`src/rtl/bpi_flash_access_fsm.sv`:
```
// Control FSM for an asynchronous BPI parallel-flash bus. Each EXECUTE runs one single-word access:
// capture strobe, operation decode, address latch, then a timed write or read pulse, then recovery.
// Ports:
//   CLK      system clock, rising edge
//   RST      synchronous active-low reset
//   EXECUTE  start request, level-sampled in idle
//   READ     latched OP[1], sampled in decode only
//   WRITE    latched OP[0], sampled in decode only
//   BUSY     operation in progress
//   CAP      one-cycle strobe to capture address/data/OP externally
//   E        chip enable (active-high)
//   L        address latch enable (active-high)
//   W        write enable (active-high)
//   G        output enable (active-high)
//   LOAD     one-cycle strobe: read data on the bus is valid
module bpi_flash_access_fsm #(
   parameter int unsigned L_CYCLES   = 2,
   parameter int unsigned W_CYCLES   = 4,
   parameter int unsigned G_CYCLES   = 6,
   parameter int unsigned REC_CYCLES = 2,
   parameter int unsigned TMR        = 0
) (
   input  logic CLK,
   input  logic RST,
   input  logic EXECUTE,
   input  logic READ,
   input  logic WRITE,
   output logic BUSY,
   output logic CAP,
   output logic E,
   output logic L,
   output logic W,
   output logic G,
   output logic LOAD
);

   // Separate latch states per direction keep the whole operation in the (voted) state register.
   typedef enum logic [2:0] {
      StIdle    = 3'd0,
      StCapture = 3'd1,
      StDecode  = 3'd2,
      StLatchWr = 3'd3,
      StLatchRd = 3'd4,
      StWrPulse = 3'd5,
      StRdPulse = 3'd6,
      StRecover = 3'd7
   } state_e;

   localparam logic [3:0] LLast = 4'(L_CYCLES - 1);
   localparam logic [3:0] WLast = 4'(W_CYCLES - 1);
   localparam logic [3:0] GLast = 4'(G_CYCLES - 1);
   localparam logic [3:0] RLast = 4'(REC_CYCLES - 1);

   // Output vector bit order: {BUSY, CAP, E, L, W, G, LOAD}
   localparam logic [6:0] OBusy = 7'b100_0000;
   localparam logic [6:0] OCap  = 7'b010_0000;
   localparam logic [6:0] OE    = 7'b001_0000;
   localparam logic [6:0] OL    = 7'b000_1000;
   localparam logic [6:0] OW    = 7'b000_0100;
   localparam logic [6:0] OG    = 7'b000_0010;
   localparam logic [6:0] OLoad = 7'b000_0001;

   state_e     state_v;   // current state (voted when TMR is enabled)
   logic [3:0] cnt_v;     // current count (voted when TMR is enabled)
   state_e     state_d;
   logic [3:0] cnt_d;
   logic [6:0] out_d;
   logic [6:0] out_q;

   // Next state and counter: counter restarts at 0 on every state entry.
   always_comb begin
      state_d = state_v;
      cnt_d   = cnt_v + 4'd1;
      unique case (state_v)
         StIdle: begin
            cnt_d = '0;
            if (EXECUTE) state_d = StCapture;
         end
         StCapture: begin
            cnt_d   = '0;
            state_d = StDecode;
         end
         StDecode: begin
            cnt_d = '0;
            if (WRITE && !READ)      state_d = StLatchWr;
            else if (READ && !WRITE) state_d = StLatchRd;
            else                     state_d = StRecover;
         end
         StLatchWr: begin
            if (cnt_v == LLast) begin
               state_d = StWrPulse;
               cnt_d   = '0;
            end
         end
         StLatchRd: begin
            if (cnt_v == LLast) begin
               state_d = StRdPulse;
               cnt_d   = '0;
            end
         end
         StWrPulse: begin
            if (cnt_v == WLast) begin
               state_d = StRecover;
               cnt_d   = '0;
            end
         end
         StRdPulse: begin
            if (cnt_v == GLast) begin
               state_d = StRecover;
               cnt_d   = '0;
            end
         end
         StRecover: begin
            if (cnt_v == RLast) begin
               state_d = StIdle;
               cnt_d   = '0;
            end
         end
      endcase
   end

   // Outputs are decoded from the next state so the registered strobes always equal
   // decode(current state, current count) with no combinational path to the pads.
   always_comb begin
      out_d = '0;
      unique case (state_d)
         StIdle:    out_d = '0;
         StCapture: out_d = OBusy | OCap;
         StDecode:  out_d = OBusy;
         StLatchWr: out_d = OBusy | OE | OL;
         StLatchRd: out_d = OBusy | OE | OL;
         StWrPulse: out_d = OBusy | OE | OW;
         StRdPulse: out_d = OBusy | OE | OG | ((cnt_d == GLast) ? OLoad : 7'b0);
         StRecover: out_d = OBusy;
      endcase
   end

   always_ff @(posedge CLK) begin
      if (!RST) out_q <= '0;
      else      out_q <= out_d;
   end

   assign {BUSY, CAP, E, L, W, G, LOAD} = out_q;

   if (TMR != 0) begin : g_tmr
      logic [2:0] state0_q, state1_q, state2_q;
      logic [3:0] cnt0_q, cnt1_q, cnt2_q;

      // All copies reload from the voted next value, so a single upset clears in one clock.
      always_ff @(posedge CLK) begin
         if (!RST) begin
            state0_q <= StIdle;
            state1_q <= StIdle;
            state2_q <= StIdle;
            cnt0_q   <= '0;
            cnt1_q   <= '0;
            cnt2_q   <= '0;
         end else begin
            state0_q <= state_d;
            state1_q <= state_d;
            state2_q <= state_d;
            cnt0_q   <= cnt_d;
            cnt1_q   <= cnt_d;
            cnt2_q   <= cnt_d;
         end
      end

      assign state_v = state_e'((state0_q & state1_q) | (state0_q & state2_q) |
                                (state1_q & state2_q));
      assign cnt_v   = (cnt0_q & cnt1_q) | (cnt0_q & cnt2_q) | (cnt1_q & cnt2_q);
   end else begin : g_single
      state_e     state_q;
      logic [3:0] cnt_q;

      always_ff @(posedge CLK) begin
         if (!RST) begin
            state_q <= StIdle;
            cnt_q   <= '0;
         end else begin
            state_q <= state_d;
            cnt_q   <= cnt_d;
         end
      end

      assign state_v = state_q;
      assign cnt_v   = cnt_q;
   end

endmodule

```
`config.mk`:
```
export PLATFORM = asap7
export DESIGN_NAME = bpi_flash_access_fsm
export DESIGN_NICKNAME = d
export VERILOG_FILES = /design/src/rtl/bpi_flash_access_fsm.sv
export SDC_FILE = /design/constraint.sdc
export NUM_CORES = 1
export LEC_CHECK = 0
export BUFFER_PORTS_ARGS = -buffer_cell BUFx2_ASAP7_75t_R
export CAP_MARGIN = 20
export CORE_MARGIN = 0.75
export CORE_UTILIZATION = 45
export CORNER = TC
export CTS_CLUSTER_SIZE = 20
export DETAILED_ROUTE_END_ITERATION = 10
export HOLD_SLACK_MARGIN = 5.0
export PLACE_DENSITY = 0.66
export SETUP_SLACK_MARGIN = 5.0
export SKIP_LAST_GASP = 1
export SYNTH_ARGS = -nofsm -noshare
export SYNTH_HDL_FRONTEND = slang
export SYNTH_SLANG_ARGS = --single-unit
```
`constraint.sdc`:
```
# times in ps, capacitances in fF
create_clock -name CLK -period 610 [get_ports CLK]
set_clock_uncertainty 10 [all_clocks]
set_input_delay 30.5 -clock CLK [delete_from_list [all_inputs] [get_ports CLK]]
set_output_delay 30.5 -clock CLK [all_outputs]
set_load 0.5 [all_outputs]
```
==> run summary, run 1 <==
The core region area came out at 29.7 um2. Gates resized during post-CTS repair numbered 0. The startpoint of the worst-slack reg-to-reg timing path is g_single.state_q[2]. The CTS H-tree depth came out at 1. The per-cell via count in the routed design is 6.47. The class of the tightest hold or removal check is in2reg. The via count of the first global-routing pass came out at about 900. After clock tree synthesis, the clock-pin slew on the worst setup and hold paths is 25 ps. Timing analysis after detailed placement gives a worst setup slack of 289 ps. Dividing the final minimum period by the clock period gives 0.532. From bottom edge to top edge, the die measures 7.02 um.

The number of filler cells placed in the layout came out at 145. The power density normalized to cell area is 4160 nW/um2. The count of nets after finishing came out at roughly 120. The number of setup buffers added after CTS came out at 0.

At the worst endpoint, the arrival time is 344 ps. The launch instance of the worst min-delay path is RST. The worst setup path is captured at a flop. The final hold violation count is 0.

The worst slew margin relative to its limit is 0.616. The share of the synthesized netlist area taken by xor and xnor gates is 0.0351. In this run, the number of DRC markers left after iteration 0 of detailed routing was 20. The power after layout is between 60 and 70 uW. The cell area after placement came out at 14.9 um2.

The number of maximum-capacitance constraint violations is 0. Summed over all nets, the half-perimeter wirelength after detailed placement is around 180 um. The area fraction in compound gates after synthesis is 0.279.

The achievable frequency came out at 3080 MHz. The largest fanout on the critical path is 15. The detail route stage leaves a number of antenna-violating nets equal to 0. The final routed wirelength across all metal layers came out at 224 um. After routing, the total negative slack on setup checks comes to 0 ps.

The share of cells above drive strength 1 is 0.377. The wire length of the first global-routing pass is 383 um. The switching power total came out at roughly 20 uW. The floorplan row count is 20. The sequential share of the synthesized area is 0.298. The minimum period implied by the final worst setup slack is 325 ps.

The number of register bits inferred by synthesis is 14. The worst vdd rail ir drop is 1.92 mV. The slew at the pin closest to its max-slew limit is 123 ps.

The antenna diode count is 0. The switching power share of the total came out at 0.308. The area enclosed by the die boundary is 49.2 um2. The initial standard-cell utilization of the core came out at 0.460.

The total overflow reported by the global router came out at 0. Tracing the worst setup path back leads to its startpoint at g_single.state_q[2]. The wire length per cell is 1.45 um.

The number of standard cells after synthesis is 107. Averaged over all synthesized cells, the footprint is 0.128 um2. The post-synthesis share of cell area spent on full adders, half adders and majority gates came out at 0. The overall via count from detail_route came out at between 900 and 1,000. The worst hold path depth is 2. The number of nets handed over by synthesis was 112. For this run, design rule violations remaining after detail routing come to 0.

The critical path in this run is classified as reg2reg. The analysis attributes to cell leakage a power of around 12 nW. The number of buffers inserted by port buffering is 11. The maximum number of buffers from clock root to sink came out at 2. The die is 7.02 um wide. The TritonCTS sink count is 14. The number of cells on the worst reg-to-reg path is 5. The post-synth design cell area came out at 13.7 um2. The post-synthesis to final-layout area growth is 10.8%. The largest net degree at the start of global routing came out at 16.

The number of I/O pins came out at 12. Of the total power, combinational logic draws 0.278. The overall track demand over capacity in global routing is 0.0598. The flow ran to the end, and the final reports show no timing, DRC or antenna violations.

The post-route cell area came out at 15.2 um2. The count of yosys warnings during synthesis is 1. By area, the combinational part of the netlist is dominated by compound AO/OA/AOI/OAI gates. The last weighted congestion value of the routability-driven placer is just under 0.5. The worst-case setup margin in the final layout came out at 285 ps.

Setup repair after global routing left no endpoint under its margin. The number of unique standard cell types used by synthesis came out at 37. The first detailed-routing pass took 2 iterations.

The sequential share of power came out at 0.510. The category of the worst setup path launch point is a flop. The required arrival time at the worst endpoint came out at ~630 ps. The clock tree from TritonCTS is done.

The simple-gate share of the synthesized area is 0.272. CTS placed an instance of BUFx2_ASAP7_75t_R at the clock tree root. The end-of-flow core utilization is 0.510. The number of CTS-inserted buffers is 3. The final number of max-transition violations came to 0. Clock latency on the worst-skew pair, taken at its later pin, is around 41 ps. The number of endpoints failing setup at the final stage came out at 0.

Of the total power, the clock network draws 0.211. The internal power component came out at between 40 and 50 uW.
==> Yosys cell counts, drive strengths merged <==
library cell	number	area [um2]
OR2	1	0.0875
OA21	4	0.408
AO221	3	0.452
OR3	1	0.0875
OR4	4	0.408
OR5	1	0.117
NAND3	1	0.160
AOI21	3	0.350
DFFHQN	14	4.08
AO21	5	0.437
OAI22	1	0.146
OA211	3	0.350
AO211	1	0.233
BUF	8	0.787
NOR3	1	0.160
XOR2	1	0.160
NAND2	3	0.262
AOI221	2	0.408
AO31	1	0.233
AOI22	2	0.292
AO32	3	0.365
AND5	3	0.525
AND4	4	0.423
AND2	8	0.700
OA22	1	0.146
AND3	7	0.612
NOR2	2	0.175
INV	17	0.802
XNOR2	2	0.321
==> state kept, by name, summed over array words and instances (netlist names) <==
name	cells
out_q	7
g_single.state_q	3
cnt_v	4
==> through the flow <==
| step | hold WS (ps) | instances |
|---|---|---|
| 3_5_place_dp | 45.7 | 150 |
| 3_3_place_gp | 46.6 | 150 |
| 2_1_floorplan | 23.3 | 107 |
| 6_report | 8.35 | 154 |
| 5_1_grt | 7.71 | 154 |
| 4_1_cts | 8.43 | 154 |
==> power groups by stage <==
stage	sequential (mW)	clock [mW]	combinational, mW
2_1_floorplan	0.0315	0	0.0168
3_3_place_gp	0.0333	0	0.0174
3_5_place_dp	0.0333	0	0.0173
4_1_cts	0.0321	0.0133	0.0175
5_1_grt	0.0323	0.0142	0.0185
6_report	0.0322	0.0133	0.0175
==> repair_timing <==
item                                    CTS  global route
endpoints found under the setup margin    0             0
hold endpoints to repair                  1             0
hold buffers                              1             0
==> cell usage in the layout (no fill, tap or decap) <==
cell type,Yosys,routed
AND2x2_ASAP7_75t_R,8,8
AND3x1_ASAP7_75t_R,7,7
AND4x1_ASAP7_75t_R,3,3
AND4x2_ASAP7_75t_R,1,1
AND5x1_ASAP7_75t_R,2,2
AND5x2_ASAP7_75t_R,1,1
AO211x2_ASAP7_75t_R,1,1
AO21x1_ASAP7_75t_R,5,5
AO221x1_ASAP7_75t_R,2,2
AO221x2_ASAP7_75t_R,1,1
AO31x2_ASAP7_75t_R,1,1
AO32x1_ASAP7_75t_R,2,2
AO32x2_ASAP7_75t_R,1,1
AOI21x1_ASAP7_75t_R,3,3
AOI221x1_ASAP7_75t_R,2,2
AOI22x1_ASAP7_75t_R,2,2
BUFx2_ASAP7_75t_R,2,15
DFFHQNx1_ASAP7_75t_R,14,14
INVx1_ASAP7_75t_R,15,15
INVx2_ASAP7_75t_R,1,1
INVx4_ASAP7_75t_R,1,1
NAND2x1_ASAP7_75t_R,3,3
NAND3x1_ASAP7_75t_R,1,1
NOR2x1_ASAP7_75t_R,2,2
NOR3x1_ASAP7_75t_R,1,1
OA211x2_ASAP7_75t_R,3,3
OA21x2_ASAP7_75t_R,4,4
OA22x2_ASAP7_75t_R,1,1
OAI22x1_ASAP7_75t_R,1,1
OR2x2_ASAP7_75t_R,1,1
OR3x1_ASAP7_75t_R,1,1
OR4x1_ASAP7_75t_R,4,4
OR5x1_ASAP7_75t_R,1,1
XNOR2x2_ASAP7_75t_R,2,2
XOR2x2_ASAP7_75t_R,1,1
==> final timing paths <==
kind                                 end  slack, ps
worst max-delay path            out_q[0]        285
worst min-delay path            out_q[2]          8
worst max register to register  out_q[0]        285
worst min register to register  cnt_v[0]         75
==> logic make-up after synthesis <==
| kind of cell | Yosys count |
|---|---|
| DFF | 14 |
| buffers and inverters | 25 |
| xor gates and xnor gates | 3 |
| and+or+nand+nor | 36 |
| AOI/OAI and AO/OA | 29 |
==> cell type report <==
cell class / count / area (um2) / share of cell area
clock buffers: 3 / 0.219 / 0.0144
inverters: 17 / 0.802 / 0.0529
multi-input cells: 68 / 8.02 / 0.529
flip-flops and latches: 14 / 4.08 / 0.269
well taps: 40 / 1.17 / 0.0769
repair buffers: 12 / 0.875 / 0.0577
==> metal layers <==
metal | share of wire | vias to the layer above | GRT usage | wire length (um)
M7 | 0 | - | 0 | 0
M6 | 0 | 0 | 0 | 0
M5 | 0.022 | 0 | 0.0255 | 5
M4 | 0.094 | 4 | 0.0119 | 21
M3 | 0.49 | 58 | 0.119 | 110
M2 | 0.38 | 533 | 0.136 | 86
M1 | - | 402 | - | -
==> worst max-delay path, stage by stage, from the launching register on <==
cell and delay, ps:
DFFHQNx1_ASAP7_75t_R 106, INVx1_ASAP7_75t_R 44, AND2x2_ASAP7_75t_R 33, AO221x1_ASAP7_75t_R 42, NAND2x1_ASAP7_75t_R 32, AND5x2_ASAP7_75t_R 43
No activity file was read; power rests on OpenSTA's default activity.
==> inputs of run 2 (changes only) <==
==> constraint.sdc (replaced) <==
# times in ps, capacitances in fF
create_clock -name CLK -period 310 [get_ports CLK]
set_clock_uncertainty 10 [all_clocks]
set_input_delay 15.5 -clock CLK [delete_from_list [all_inputs] [get_ports CLK]]
set_output_delay 15.5 -clock CLK [all_outputs]
set_load 0.5 [all_outputs]
==> run 2 against run 1 <==
  * Global-route usage increased by 0.060 points
  * Die area stayed put
  * Count of clock-buffer cells in the layout is 1 higher
  * Sequential power increased by 89%
  * Cell count up 8.4%
  * Via count increased by 2.7%
  * Largest cell class unchanged
  * Largest power group unchanged
  * Critical path type unchanged
==> run summary, run 2 (same netlist as run 1, synthesis figures left out) <==
The flow ran to the end, and the final reports show no timing, DRC or antenna violations. The last weighted congestion value of the routability-driven placer is 0.507. The data arrival at the endpoint of the critical path is between 200 and 300 ps.

The overall track demand over capacity in global routing is 0.0604. The multi-input logic area is between 8 and 9 um2. Counting along the longest clock path gives a buffer depth of 2. The number of maximum-capacitance constraint violations came out at 0. The finished layout holds roughly 170 standard cells, fillers aside. The setup TNS came out at 0 ps.

The final routed wirelength across all metal layers is roughly 230 um. The part of the cycle the worst path needs came out at 0.887. Prior to clock tree synthesis, the placed netlist has a worst setup slack of 35.6 ps. The clock net in this run drives a total of 14 sinks. The worst slew margin relative to its limit is 0.783. The detailed-placement wirelength estimate is 189 um. The tightest min-delay check is of the in2reg type.

The antenna diode count is 0. In this run the critical register-to-register path is launched from cnt_v[0]. Measured on the finished design, the core utilization comes to 0.548.

The number of filler cells placed in the layout is roughly 140. The number of DRC violations after detailed routing is 0. The floorplan row count came out at 20. In this run the remaining antenna-violating nets after routing total 0. The first global-routing pass estimated just under 400 um of wire. The worst setup path is launched from a flop.

The via count of the first global-routing pass is 947. Input and output buffers added on the ports amount to 11. The CTS H-tree depth is 1.

The overall via count from detail_route is 1,024. The worst setup path is captured at a flop. The number of CTS-inserted buffers came out at 3. The area growth from synthesis to layout is 19.0%. The worst-case setup margin in the final layout is 35.0 ps. The number of endpoints failing setup at the final stage is 0. The startpoint-to-endpoint class of the critical path is reg2reg. The detailed router finished its first iteration with 22 violations. In the layout the commonest cells are 18 x BUFx2_ASAP7_75t_R, 15 x INVx1_ASAP7_75t_R, 14 x DFFHQNx1_ASAP7_75t_R. The clock root buffer master is BUFx2_ASAP7_75t_R. The cell total after placement came out at 159. The worst register-to-register path ends at out_q[3]. The slew at the pin closest to its max-slew limit came out at 69.5 ps. The largest net degree at the start of global routing came out at 13. The share of cells above drive strength 1 came out at 0.441.

Based on the critical path, the design can be clocked at up to 3640 MHz. The floorplan step set the die width to between 7 and 8 um. The number of cells on the worst reg-to-reg path is 5. The final hold violation count came out at 0.

The area occupied by registers is ~4.1 um2. The power density normalized to cell area came out at 8200 nW/um2. The post-cts sizing count came out at 0.

The number of flip-flops in the largest register is 7. The number of setup buffers added after CTS is 0. The clock transition time at the flip-flop clock pins of the worst setup and hold paths came out at roughly 26 ps. The clock tree from TritonCTS is done. The cell area after placement came out at 15.7 um2. The total overflow reported by the global router came out at 0. Leaving out fill and tap cells, the most frequent cell in the layout is BUFx2_ASAP7_75t_R. The later pin in the worst-skew pair is clocked with a latency of 42 ps. The final number of max-transition violations is 0. The die extent in y came out at approximately 7.0 um.

The post-route cell area is 16.3 um2. The worst vdd rail ir drop is slightly below 4 mV. More flip-flops sit in one register than any other, and that register is out_q. The worst hold path depth came out at 3. Along the worst path, the maximum fanout reaches 7. The static leakage is 14.3 nW.

The area enclosed by the die boundary is 49.2 um2. Hold is met by 9.19 ps. The worst hold path begins at RST. The required arrival time at the worst endpoint came out at 331 ps. For this configuration, the core starts out at a cell density of 0.460.

The core region area came out at 29.7 um2. The internal reg-to-reg setup slack is 35 ps. Setup repair after global routing left no endpoint under its margin. The wire length per cell is 1.37 um. The per-cell via count in the routed design is 6.13. The final layout contains 133 nets. Pin placement for this block handled 12 I/O pins. The detailed-router iteration count before antenna repair is 4. The endpoint of the worst hold path is out_q[2]. The power after layout is 134 uW.

The minimum period implied by the final worst setup slack came out at 275 ps.
-- run 2: critical path, stage by stage, from the launching register on --
cell                  delay [ps]
DFFHQNx1_ASAP7_75t_R          74
INVx1_ASAP7_75t_R             29
AND4x1_ASAP7_75t_R            39
AO221x1_ASAP7_75t_R           44
AND4x2_ASAP7_75t_R            41
AO32x1_ASAP7_75t_R            25
-- run 2: worst max path at each step --
stage,startpoint,to,slack (ps),cells after the start
6_report,cnt_v[0],out_q[3],35,5
5_1_grt,cnt_v[0],out_q[0],30,6
4_1_cts,cnt_v[1],out_q[0],38,5
3_5_place_dp,cnt_v[1],out_q[0],36,5
3_3_place_gp,cnt_v[1],out_q[0],40,5
2_1_floorplan,cnt_v[3],out_q[0],32,5
-- run 2: repair_timing --
action / 4_1_cts / 5_1_grt
hold endpoints to repair: 11 / 0
hold buffers: 4 / 0
setup endpoints to repair: 0 / 0
-- run 2: final cells by class --
type,count,share of cell area
repair buffers,24,0.115
flip-flops and latches,14,0.251
multi-input cells,68,0.492
clock buffers,4,0.0206
well taps,40,0.0716
inverters,17,0.0492
-- run 2: power breakdown --
part | switching [mW] | internal [mW]
clock | 0.0172 | 0.0158
combinational | 0.0197 | 0.0199
sequential | 0.00278 | 0.0581
total | 0.0397 | 0.0939
-- run 2: routing by layer --
layer / vias to the layer above / routed length [um] / track usage
M1: 427 / - / -
M2: 541 / 98 / 0.139
M3: 50 / 110 / 0.122
M4: 6 / 14 / 0.0136
M5: 0 / 4 / 0.0193
M6: 0 / 0 / 0
M7: - / 0 / 0
==> inputs of run 3 (changes only) <==
--- a/config.mk
+++ b/config.mk
@@ -7,14 +7,14 @@
 export LEC_CHECK = 0
 export BUFFER_PORTS_ARGS = -buffer_cell BUFx2_ASAP7_75t_R
 export CAP_MARGIN = 20
-export CORE_MARGIN = 0.75
+export CORE_MARGIN = 1.2
 export CORE_UTILIZATION = 45
 export CORNER = TC
 export CTS_CLUSTER_SIZE = 20
 export DETAILED_ROUTE_END_ITERATION = 10
 export HOLD_SLACK_MARGIN = 5.0
 export PLACE_DENSITY = 0.66
-export SETUP_SLACK_MARGIN = 5.0
+export SETUP_SLACK_MARGIN = 40.0
 export SKIP_LAST_GASP = 1
 export SYNTH_ARGS = -nofsm -noshare
 export SYNTH_HDL_FRONTEND = slang
==> run 3 against run 2 <==
  * Non-clock buffer count grew 5
  * Critical endpoint is now out_q[4]
  * Sequential share of layout area shrank 0.48 points
  * Register-to-register slack gained 6 ps
==> run summary, run 3 (same netlist as run 1, synthesis figures left out) <==
The share of total power dissipated in combinational logic is 0.338. The area enclosed by the die boundary is 62.6 um2. Entering global routing, the biggest net connects 13 pins. Power spread over the standard cell area amounts to 7810 nW/um2. The share of total power dissipated in the clock network is 0.202.

The initial standard-cell utilization of the core came out at 0.489. The clock network latency to the later pin of the worst-skew pair is ~42 ps. The detailed-placement wirelength estimate is about 200 um. The number of non-filler instances in the completed layout is roughly 170.

Once detail routing completed, the nets flagged for antenna violations numbered 0. The overall via count from detail_route came out at 1,073. TritonCTS built the clock tree. STA classifies the critical path endpoint as a flop.

For this design the top-level I/O count stands at 12. The final hold violation count came out at 0. The first detailed-routing pass took 2 iterations. The data arrival at the endpoint of the critical path is 298 ps. The achievable frequency is roughly 3700 MHz. The worst slew margin relative to its limit is 0.812. The cell total after placement came out at 156. After routing the design area is 16.7 um2. In this run the static leakage power is roughly 15 nW. The critical path is of the reg2reg type. For the pin with the worst max-slew slack, the measured transition is 60.2 ps.

The most flop-heavy register is out_q. In the finished design, the share of the clock period the worst path needs comes to 0.869. Leaving out fill and tap cells, the most frequent cell in the layout is BUFx2_ASAP7_75t_R. STA classifies the critical path startpoint as a flop.

Summed over all layers, the global routing overflow is 0. Of the total power, registers draw 0.460. The antenna diode count is 0.

The setup TNS came out at 0 ps. The clock transition time at the flip-flop clock pins of the worst setup and hold paths is 25 ps. In the routed design, unresolved DRC markers number 0. Of the cells placed in the final design, the portion with a size suffix greater than 1 is 0.496.

The wire length of the first global-routing pass came out at 438 um. At the placement stage, the worst setup path has a slack of roughly 24 ps. The number of maximum-capacitance constraint violations is 0.

The maximum number of buffers from clock root to sink came out at 2. The last weighted congestion value of the routability-driven placer is 0.480. The cell area after placement is 15.6 um2. The number of endpoints failing setup at the final stage is 0. The required arrival time at the worst endpoint came out at 338 ps. The switching power share of the total is 0.308. The overall track demand over capacity in global routing is 0.0557.

The worst-case setup margin in the final layout came out at 40.6 ps. The flow ran to the end, and the final reports show no timing, DRC or antenna violations. The floorplan row count is 19. The minimum period implied by the final worst setup slack is about 270 ps. The wire length per cell came out at 1.56 um. The path class of the tightest hold or removal check is in2reg. IR analysis of the VDD net gives a maximum drop of 3.68 mV. The final number of max-transition violations came out at 0.

Setup repair after global routing could not meet its margin everywhere. The via count of the first global-routing pass is 989. The TritonCTS sink count is 14. From synthesis to final layout, the design area changed by 22.1%. The number of buffers inserted by port buffering came out at 11. Summed over all nets, the switching power comes to 40.2 uW. The largest fanout on the critical path came out at 4. The die extent in y is 7.92 um. Clock tree synthesis selected as its root buffer the cell BUFx2_ASAP7_75t_R. The final routed wirelength across all metal layers is between 200 and 300 um.

The initial detailed-routing violation count came out at 42. The internal power component came out at 90.4 uW. The number of flip-flops in the largest register is 7.

The die width is 7.92 um. The number of CTS-inserted buffers came out at 3. The per-cell via count in the routed design is about 6.3. The core region area came out at ~28 um2. The CTS H-tree depth is 1.

The count of nets after finishing came out at roughly 140. Leaving out fill and tap cells, the most frequent cells in the layout are 18 x BUFx2_ASAP7_75t_R, 14 x INVx1_ASAP7_75t_R, 13 x BUFx3_ASAP7_75t_R.
[run 3: per-stage QoR]
step	power (mW)	hold slack, ps	util
after floorplan	0.0953	8.27	-
after global placement	0.103	30.6	0.559
after detailed placement	0.103	30.5	0.559
after CTS	0.129	9.76	0.587
after global routing	0.135	10.5	0.598
final	0.131	10.4	0.598
[run 3: power groups by stage]
stage	combinational [mW]	clock (mW)	sequential, mW
2_1_floorplan	0.0334	0	0.0619
3_3_place_gp	0.0399	0	0.0630
3_5_place_dp	0.0400	0	0.0630
4_1_cts	0.0415	0.0269	0.0606
5_1_grt	0.0459	0.0283	0.0603
6_report	0.0441	0.0264	0.0601
[run 3: area by class of cell]
class                   instances  area, um2
fillers                       159       11.3
multi-input cells              68       8.09
flip-flops and latches         14       4.11
repair buffers                 29       2.38
well taps                      38       1.11
inverters                      17      0.816
clock buffers                   3      0.219
[run 3: final timing paths]
kind	cells after the start	from	to	slack [ps]
worst min register to register	2	cnt_v[0]	cnt_v[0]	78
worst min-delay path	3	RST	out_q[2]	10
worst max-delay path	6	cnt_v[0]	out_q[4]	41
worst max register to register	6	cnt_v[0]	out_q[4]	41
[run 3: per-layer routing]
metal,wire [um],global-route usage,up-vias,part of all wire
M1,-,-,436,-
M2,101,0.130,561,0.38
M4,26,0.00751,8,0.098
M6,0,0,0,0
M5,10,0.0287,0,0.038
M3,125,0.106,68,0.47
M7,0,0,-,0
[run 3: repair_timing]
| action | CTS | global route |
|---|---|---|
| hold buffers | 4 | 0 |
| hold endpoints to repair | 10 | 0 |
| pin swaps | 0 | 1 |
| setup buffers | 3 | 3 |
| resized for setup | 1 | 2 |
| setup endpoints to repair | 6 | 5 |
[run 3: critical path, cell delays in order, from the launching register on]
cell and delay (ps):
DFFHQNx1_ASAP7_75t_R 64, BUFx3_ASAP7_75t_R 27, OR4x1_ASAP7_75t_R 45, BUFx3_ASAP7_75t_R 26
AND3x1_ASAP7_75t_R 22, OA211x2_ASAP7_75t_R 33, AO32x2_ASAP7_75t_R 37
